File: config.mk
export PLATFORM = ihp-sg13g2
export DESIGN_NAME = rr_arbiter_8_flat
export DESIGN_NICKNAME = d
export VERILOG_FILES = /design/src/rtl/rr_arbiter_8_pkg.sv /design/src/rtl/rr_arbiter_8_if.sv /design/src/rtl/rr_arbiter_8_decoder.sv /design/src/rtl/rr_arbiter_8.sv /design/src/flat_wrapper.sv
export SDC_FILE = /design/constraint.sdc
export NUM_CORES = 1
export LEC_CHECK = 0
export ABC_AREA = 1
export BUFFER_PORTS_ARGS = -buffer_cell sg13g2_buf_1
export CORE_MARGIN = 24
export CORE_UTILIZATION = 55
export DETAILED_ROUTE_END_ITERATION = 10
export PLACE_DENSITY = 0.88
export SLEW_MARGIN = 20
export SYNTH_ARGS = -nofsm -noshare
export SYNTH_HDL_FRONTEND = slang
export SYNTH_SLANG_ARGS = --single-unit
File: constraint.sdc
create_clock -name clk -period 3.75 [get_ports clk]
set_clock_uncertainty 0.2 [all_clocks]
set_input_delay 0.5625 -clock clk [delete_from_list [all_inputs] [get_ports clk]]
set_output_delay 0.5625 -clock clk [all_outputs]
set_load 0.02 [all_outputs]
File: src/rtl/rr_arbiter_8_pkg.sv
// Shared constants, state encoding and search helper for the 8-way round-robin arbiter.
// ARB_TIMEOUT_EN (optional) bounds each grant to MAX_HOLD cycles.
package rr_arbiter_8_pkg;

    localparam int NREQ     = 8;
    localparam int IDX_W    = 3;
    localparam int MAX_HOLD = 16;
    localparam int CNT_W    = 5;

    typedef enum logic {
        ARB_IDLE  = 1'b0,
        ARB_GRANT = 1'b1
    } arb_state_e;

    // Offset of the first set bit in a vector already rotated so bit 0 is the
    // highest-priority requester; returns 0 for an empty vector.
    function automatic logic [IDX_W-1:0] first_set_offset(input logic [NREQ-1:0] vec);
        logic [IDX_W-1:0] off;
        logic             found;
        off   = '0;
        found = 1'b0;
        for (int i = 0; i < NREQ; i++) begin
            if (!found && vec[i]) begin
                off   = IDX_W'(i);
                found = 1'b1;
            end
        end
        return off;
    endfunction

endpackage

File: src/rtl/rr_arbiter_8_if.sv
// Request/grant bundle between requesters (master) and the arbiter (slave).
interface rr_arbiter_8_if;
    import rr_arbiter_8_pkg::*;

    logic [NREQ-1:0]  req;
    logic [NREQ-1:0]  gnt;
    logic [IDX_W-1:0] gnt_idx;
    logic             gnt_vld;
    logic             gnt_tmo;

    modport master (
        output req,
        input  gnt,
        input  gnt_idx,
        input  gnt_vld,
        input  gnt_tmo
    );

    modport slave (
        input  req,
        output gnt,
        output gnt_idx,
        output gnt_vld,
        output gnt_tmo
    );

endinterface

File: src/rtl/rr_arbiter_8_decoder.sv
// 3-to-8 one-hot decode of the next winner index; purely combinational.
module arb_idx_decoder
    import rr_arbiter_8_pkg::*;
(
    input  logic [IDX_W-1:0] idx_i,
    output logic [NREQ-1:0]  onehot_o
);

    always_comb begin
        onehot_o = '0;
        onehot_o[idx_i] = 1'b1;
    end

endmodule

File: src/rtl/rr_arbiter_8.sv
// Round-robin 8-way arbiter, grant held until release, one idle cycle between grants.
// Latency: req sampled at edge N drives gnt after edge N. ARB_TIMEOUT_EN adds forced release.
module rr_arbiter_8
    import rr_arbiter_8_pkg::*;
(
    input  logic            clk,
    input  logic            rst_n,
    rr_arbiter_8_if.slave   arb
);

    arb_state_e       state_q, state_d;
    logic [IDX_W-1:0] ptr_q, ptr_d;
    logic [IDX_W-1:0] gnt_idx_q, gnt_idx_d;
    logic [NREQ-1:0]  gnt_q, gnt_d;
    logic             gnt_vld_q, gnt_vld_d;

    logic [NREQ-1:0]  req_rot;
    logic [IDX_W-1:0] winner;
    logic [NREQ-1:0]  idx_onehot;
    logic             release_grant;
    logic             forced;

`ifdef ARB_TIMEOUT_EN
    logic [CNT_W-1:0] hold_cnt_q, hold_cnt_d;
    logic             gnt_tmo_q, gnt_tmo_d;
`endif

    // Rotate requests so the pointer position is searched first.
    always_comb begin
        req_rot = '0;
        for (int i = 0; i < NREQ; i++) begin
            req_rot[i] = arb.req[ptr_q + IDX_W'(i)];
        end
    end

    assign winner = ptr_q + first_set_offset(req_rot);

    arb_idx_decoder u_dec (
        .idx_i    (gnt_idx_d),
        .onehot_o (idx_onehot)
    );

    always_comb begin
        state_d       = state_q;
        ptr_d         = ptr_q;
        gnt_idx_d     = gnt_idx_q;
        gnt_vld_d     = gnt_vld_q;
        release_grant = 1'b0;
        forced        = 1'b0;
`ifdef ARB_TIMEOUT_EN
        hold_cnt_d    = hold_cnt_q;
        gnt_tmo_d     = 1'b0;
`endif
        case (state_q)
            ARB_IDLE: begin
                gnt_vld_d = 1'b0;
                if (|arb.req) begin
                    state_d   = ARB_GRANT;
                    gnt_idx_d = winner;
                    gnt_vld_d = 1'b1;
`ifdef ARB_TIMEOUT_EN
                    hold_cnt_d = '0;
`endif
                end
            end
            ARB_GRANT: begin
`ifdef ARB_TIMEOUT_EN
                forced     = arb.req[gnt_idx_q] && (hold_cnt_q == CNT_W'(MAX_HOLD - 1));
                gnt_tmo_d  = forced;
                hold_cnt_d = hold_cnt_q + CNT_W'(1);
`endif
                release_grant = !arb.req[gnt_idx_q] || forced;
                if (release_grant) begin
                    state_d   = ARB_IDLE;
                    gnt_vld_d = 1'b0;
                    ptr_d     = gnt_idx_q + IDX_W'(1);
`ifdef ARB_TIMEOUT_EN
                    hold_cnt_d = '0;
`endif
                end
            end
            default: begin
                state_d   = ARB_IDLE;
                gnt_vld_d = 1'b0;
            end
        endcase
        gnt_d = gnt_vld_d ? idx_onehot : '0;
    end

    always_ff @(posedge clk or negedge rst_n) begin
        if (!rst_n) begin
            state_q   <= ARB_IDLE;
            ptr_q     <= '0;
            gnt_idx_q <= '0;
            gnt_q     <= '0;
            gnt_vld_q <= 1'b0;
        end else begin
            state_q   <= state_d;
            ptr_q     <= ptr_d;
            gnt_idx_q <= gnt_idx_d;
            gnt_q     <= gnt_d;
            gnt_vld_q <= gnt_vld_d;
        end
    end

`ifdef ARB_TIMEOUT_EN
    always_ff @(posedge clk or negedge rst_n) begin
        if (!rst_n) begin
            hold_cnt_q <= '0;
            gnt_tmo_q  <= 1'b0;
        end else begin
            hold_cnt_q <= hold_cnt_d;
            gnt_tmo_q  <= gnt_tmo_d;
        end
    end

    assign arb.gnt_tmo = gnt_tmo_q;
`else
    assign arb.gnt_tmo = 1'b0;
`endif

    assign arb.gnt     = gnt_q;
    assign arb.gnt_idx = gnt_idx_q;
    assign arb.gnt_vld = gnt_vld_q;

endmodule

File: src/flat_wrapper.sv
// flat-port wrapper written by rule: the top's interface ports become plain ports
module rr_arbiter_8_flat import rr_arbiter_8_pkg::*;
  (clk, rst_n, arb_req, arb_gnt, arb_gnt_idx, arb_gnt_vld, arb_gnt_tmo);
  rr_arbiter_8_if arb_i ();
  input  logic clk;
  input  logic rst_n;
  input wire logic [$bits(arb_i.req)-1:0] arb_req;
  output wire logic [$bits(arb_i.gnt)-1:0] arb_gnt;
  output wire logic [$bits(arb_i.gnt_idx)-1:0] arb_gnt_idx;
  output wire logic [$bits(arb_i.gnt_vld)-1:0] arb_gnt_vld;
  output wire logic [$bits(arb_i.gnt_tmo)-1:0] arb_gnt_tmo;
  assign arb_i.req = arb_req;
  assign arb_gnt = arb_i.gnt;
  assign arb_gnt_idx = arb_i.gnt_idx;
  assign arb_gnt_vld = arb_i.gnt_vld;
  assign arb_gnt_tmo = arb_i.gnt_tmo;
  rr_arbiter_8 u_core (.clk(clk), .rst_n(rst_n), .arb(arb_i));
endmodule
==> results.md, run 1 <==
- Outcome: finished, final reports clean
- Multiplexer share of the synthesized area: 0%
- Synth top cells by count: 99 x nand2_1, 40 x nand3_1, 19 x inv_1
- Synthesis-to-finish area growth: 5.006%
- Area share of the largest cell type after synthesis: 28.46%
- Post-route clock period utilization: between 60% and 70%
- Class of the most critical setup path: flip-flop to flip-flop
- Synthesized area per cell: around 11 sq um
- Max Clock Freq: about 430 MHz
- Multi-input logic area: 1704 sq um
- Well-tap cell count: 0
- Synth area leaders: dfrbpq_1 28%, nand2_1 26%, nand3_1 13%, xnor2_1 4.2%, nor2b_1 4.0%
- Final setup vio count: 0
- Max-fanout violation count: 0
- Sequential area share after synthesis: 28.46%
- Synth unique cells: 22
- N_diodes: 0
- First-pass GRT wire length: between 8 and 9 mm
- Worst-Skew Late Latency: ~180 ps
- CP max FO: 8
- Placer Congestion: 0.5173
- Post-Syn Nets: approximately 260
- Simple-Gate Fraction of Synth Area: about half
- Total GRT Usage: under 10%
- Post CTS Setup Buffer Count: 0
- Die ar.: 14,110 sq um
- Endpoint class of the critical path: flip-flop
- # fillers: 302
- YS warnings: 1
- Final hold violation count: 0
- Clock-pin slew on the worst setup and hold paths: 40 ps
- Deepest clock path buffer count: 2
- Post-route minimum period: 2323 ps
- Initial Util: between 50% and 60%
- Routed wire per std cell: 19.15 microns
- Routed Antenna Nets: 0
- Compound-Gate Fraction of Synth Area: 6.456%
- Drt total wl: 5.210 mm
- Worst r2r src: u_core.ptr_q[0]
- Initial antenna violation count: 0
- CP arrival: 2170 ps
- Main combinational cell family by area after synthesis: simple AND/OR/NAND/NOR gates
- Nets: 284
- Vias: 1,550
- TritonCTS clock tree: built
- CTS buffer count: 5
- Most common cell in the netlist: nand2_1
- Crit path required time: 3600 ps
- Core area: 4801 sq um
- Largest net degree at the start of global routing: 9
- Max H-tree Level: 2
- First drt pass iteration count: 4
- Sink Count: 16
- Max-capacitance violation count: 0
- IO Port Bufs: 21
- XOR/XNOR share of the synthesized area: under 10%
- Syn Inst Count: 245
- Fin cells: 272
- Post_cts resized: 0
- Slew @ Worst Pin: 261.6 ps
- Die Height: roughly 120 microns
- Detailed-route vias per instance: 5.699
- Placed insts: 267
- Cts hold-fix bufs: 0
- Detailed Route Iter0 Violations: 104
- Rows: 18
- Congestion Overflow GR: 0
- CP Launch Type: flip-flop
- HPWL after detailed placement: 4.374 mm
- Primary FF master, synth: dfrbpq_1
- Vias in the first global route: 1,529
- CTS root buffer: buf_4
- Rel. slew slack: 89.57%
- Number of remaining DRC errors: 0
- Die W: roughly 120 microns
- Final Cell Area: 2892 sq um
- DP Area: 2820 sq um
- Area leader, netlist: dfrbpq_1
- Setup TNS: 0 ps
- Worst Hold Launch: u_core.ptr_q[0]
- Synthesized area: around 2800 sq um
- Worst Setup SP: u_core.ptr_q[0]
- HP Class: flip-flop to flip-flop
- Register area: 783.8 sq um
- Slew Limit Fails: 0
- RSZ-0062 raised after global routing: false
- Fraction of layout cells with a size suffix above 1: 6.618%
- #FFs+latches synth: 16
- Io pins: 23
## metrics by stage
stage	hold WS, ps	util, %	setup WS [ps]
after floorplan	110.3	-	1774
after global placement	122.0	58.73	1486
after detailed placement	120.6	58.73	1420
after CTS	132.3	60.24	1453
after global routing	150.9	60.24	1133
final	129.4	60.24	1427
## cell type report
| cell class | count | area share [%] |
|---|---|---|
| inverter | 21 | 4.203 |
| sequential | 16 | 27.10 |
| multi-input combinational | 201 | 58.91 |
| tie | 1 | 0.2509 |
| timing repair buffer | 28 | 7.026 |
| clock buffer | 5 | 2.509 |
## critical path, stage by stage (launching register included)
cell and delay, ps:
dfrbpq_1 210, buf_1 230, inv_4 80, buf_1 130, nand2_1 50, nand2_1 80
nand2_1 70, nand3_1 90, nand2_1 90, nand2_1 80, nor2_2 100, nand3_1 150
nand2_1 80, nand2_2 80, o21ai_1 130, nand2_1 70, nand3_1 70, nand3_1 120
nor2b_1 90
## cell usage in the layout, fill, tap and decap left out
master,n
nand2_1,99
nand3_1,40
buf_1,28
inv_1,19
dfrbpq_1,16
nor2b_1,12
a21oi_1,11
xnor2_1,8
o21ai_1,7
nor2_1,6
nor2_2,5
nand2_2,5
buf_4,5
nand2b_1,4
nor4_1,2
a21oi_2,1
inv_4,1
inv_2,1
and2_1,1
tielo,1
## state kept, by name, indices dropped and copies added (netlist names)
register	count
u_core.state_q	1
u_core.arb.gnt	8
u_core.arb.gnt_vld	1
u_core.arb.gnt_idx	3
u_core.ptr_q	3
## routing by layer
layer	wire length, microns	track usage (%)
Metal4	147	0
Metal2	2839	13.61
Metal5	0	0
Metal3	2223	8.244
## kinds of logic after synthesis
family	after synthesis
compound gates	19
xor+xnor	8
buf+inv	27
flops	16
other cells	1
simple gates	174
## worst paths after layout
| path | endpoint | slack [ps] | cells past startpoint |
|---|---|---|---|
| max | u_core.arb.gnt[1] | 1430 | 18 |
| min in group asynchronous | u_core.state_q | 440 | 1 |
| min | u_core.ptr_q[0] | 130 | 2 |
| max reg2reg | u_core.arb.gnt[1] | 1430 | 18 |
| min reg2reg | u_core.ptr_q[0] | 130 | 2 |
| max in group asynchronous | u_core.arb.gnt[7] | 2450 | 3 |
Power of run 1 is not shown: default switching activity piles up to over one toggle a cycle in this logic, so the estimate is an artifact.
==> run 2: changes to the inputs <==
Settings changed: CORE_ASPECT_RATIO from default to 0.75, CORE_UTILIZATION 55 to 53.
Clock period 3.75 ns to 1.9 ns, I/O delays scaled along.
==> run 2 against run 1 <==
Net effect:
- the flow now finishes with violations (setup timing)
- utilization up 12 points
- sequential share of layout area down 4.0 points
- worst setup slack worse by 1600 ps
- first-iteration DRC count up 22%
- register-to-register slack worse by 1600 ps
- final area up 18%
- worst hold slack better by 45 ps
- critical path depth unchanged
- non-clock buffer count up 53
- critical path type unchanged
==> results.md, run 2 (synthesized netlist as in run 1, its figures left out) <==
- CP max FO: 8
- Endpoint class of the critical path: flip-flop
- First-pass GRT wire length: about 11 mm
- Dpl ws: -184.3 ps
- Routed Antenna Nets: 0
- Max H-tree Level: 2
- Detailed-route vias per instance: between 5 and 6
- Number of remaining DRC errors: 0
- Synthesis-to-finish area growth: 23.91%
- IO Port Bufs: 21
- Final hold violation count: 0
- Failing checks: setup timing
- Nets: 337
- Most common cell after layout, fill and taps aside: nand2_1
- Worst r2r src: u_core.ptr_q[0]
- CP Launch Type: flip-flop
- Fraction of layout cells with a size suffix above 1: roughly 15%
- Worst Hold Launch: u_core.state_q
- First drt pass iteration count: 4
- Crit path required time: between 1500 and 2000 ps
- Post-route clock period utilization: 109.9%
- Metal4 wire len: roughly 490 microns
- Slew Limit Fails: 0
- Die W: 131.2 microns
- RSZ-0062 raised after global routing: true
- Deepest clock path buffer count: 2
- Largest net degree at the start of global routing: 9
- Final setup vio count: 10
- Rel. slew slack: 90.22%
- CP arrival: 1930 ps
- Detailed Route Iter0 Violations: between 100 and 150
- HP Class: flip-flop to flip-flop
- Slew @ Worst Pin: 245.1 ps
- Max-capacitance violation count: 0
- Final WS setup: -187.8 ps
- Drt total wl: 6.754 mm
- Vias in the first global route: 1,742
- Clock-pin slew on the worst setup and hold paths: 40 ps
- Outcome: complete, but fails checks
- Io pins: 23
- Total GRT Usage: under 10%
- Most frequent cells in the layout: 85 x nand2_1, 74 x buf_1, 40 x nand3_1
- Vias: 1,874
- Max-fanout violation count: 0
- Well-tap cell count: 0
- Placer Congestion: between 0.5 and 0.6
- Core area: 4708 sq um
- N_diodes: 0
- Worst Setup SP: u_core.ptr_q[0]
- Initial antenna violation count: 0
- Routed wire per std cell: 20.78 microns
- Congestion Overflow GR: 0
- CTS root buffer: buf_4
- Multi-input logic area: around 1800 sq um
- CTS buffer count: 5
- Worst-Skew Late Latency: 180 ps
- Post-route minimum period: 2088 ps
- Die ar.: 14,490 sq um
- Rows: 15
- Sink Count: 16
- Register area: 787.5 sq um
- TritonCTS clock tree: built
- Cts hold-fix bufs: 0
- Max reg flops: 8
- Metal3 wire length: about 2.9 mm
- HPWL after detailed placement: roughly 5.2 mm
- # fillers: 227
- Max Clock Freq: 479.0 MHz
- Class of the most critical setup path: flip-flop to flip-flop
- DRT Metal2 WL: around 3.4 mm
- Die Height: around 110 microns
- Initial Util: 58.50%
## run 2: metal layers
layer	up-vias	track usage (%)	part of all wire, %
Metal3	95	9.845	42
Metal4	0	0.1893	7.2
Metal1	958	-	-
Metal5	-	0	0
Metal2	821	16.31	50
## run 2: area by class of cell
cell class                      instances  share of cell area [%]
Clock buffer                            5                   2.127
Inverter                               21                   3.562
Sequential cell                        16                   23.07
Timing Repair Buffer                   81                   18.77
Tie cell                                1                  0.2127
Multi-Input combinational cell        201                   52.26
## run 2: final timing paths
check	cells after the start	slack, ps	to
max	18	-190	u_core.arb.gnt[5]
min	2	170	u_core.state_q
max reg2reg	18	-190	u_core.arb.gnt[5]
min reg2reg	2	170	u_core.state_q
max in group asynchronous	2	1000	u_core.arb.gnt_idx[1]
min in group asynchronous	1	190	u_core.state_q
## run 2: what timing repair did
| item | in CTS | in global routing |
|---|---|---|
| pin swaps | 24 | 10 |
| setup endpoints to repair | 10 | 11 |
| setup buffers | 8 | 2 |
| resized for setup | 24 | 5 |
| endpoints found under the hold margin | 0 | 0 |
## run 2: per-stage QoR
step                      instances  util (%)  hold slack (ps)  area, sq um  setup TNS (ps)
after floorplan                 245         -            110.3         2754               0
after global placement          310     66.71            139.7         3141          -741.0
after detailed placement        310     66.71            153.8         3141           -1498
after CTS                       323     71.71            165.9         3377          -356.0
after global routing            325     72.49            186.6         3413           -2687
final                           325     72.49            174.6         3413           -1026
## run 2: critical path, cell delays in order (launching register included)
cell and delay (ps):
dfrbpq_2 260, inv_4 70, buf_2 90, nand2_1 30
nand2_1 60, nand2_1 60, nand3_1 100, nand2_2 70
nand2_1 60, nor2_2 80, nand3_1 150, buf_1 110
a21oi_2 80, nor2_1 60, nand2_1 50, nand3_1 110
nand2_2 60, nand3_1 130, nor2b_1 110
Power of run 2 is left out for the same reason.
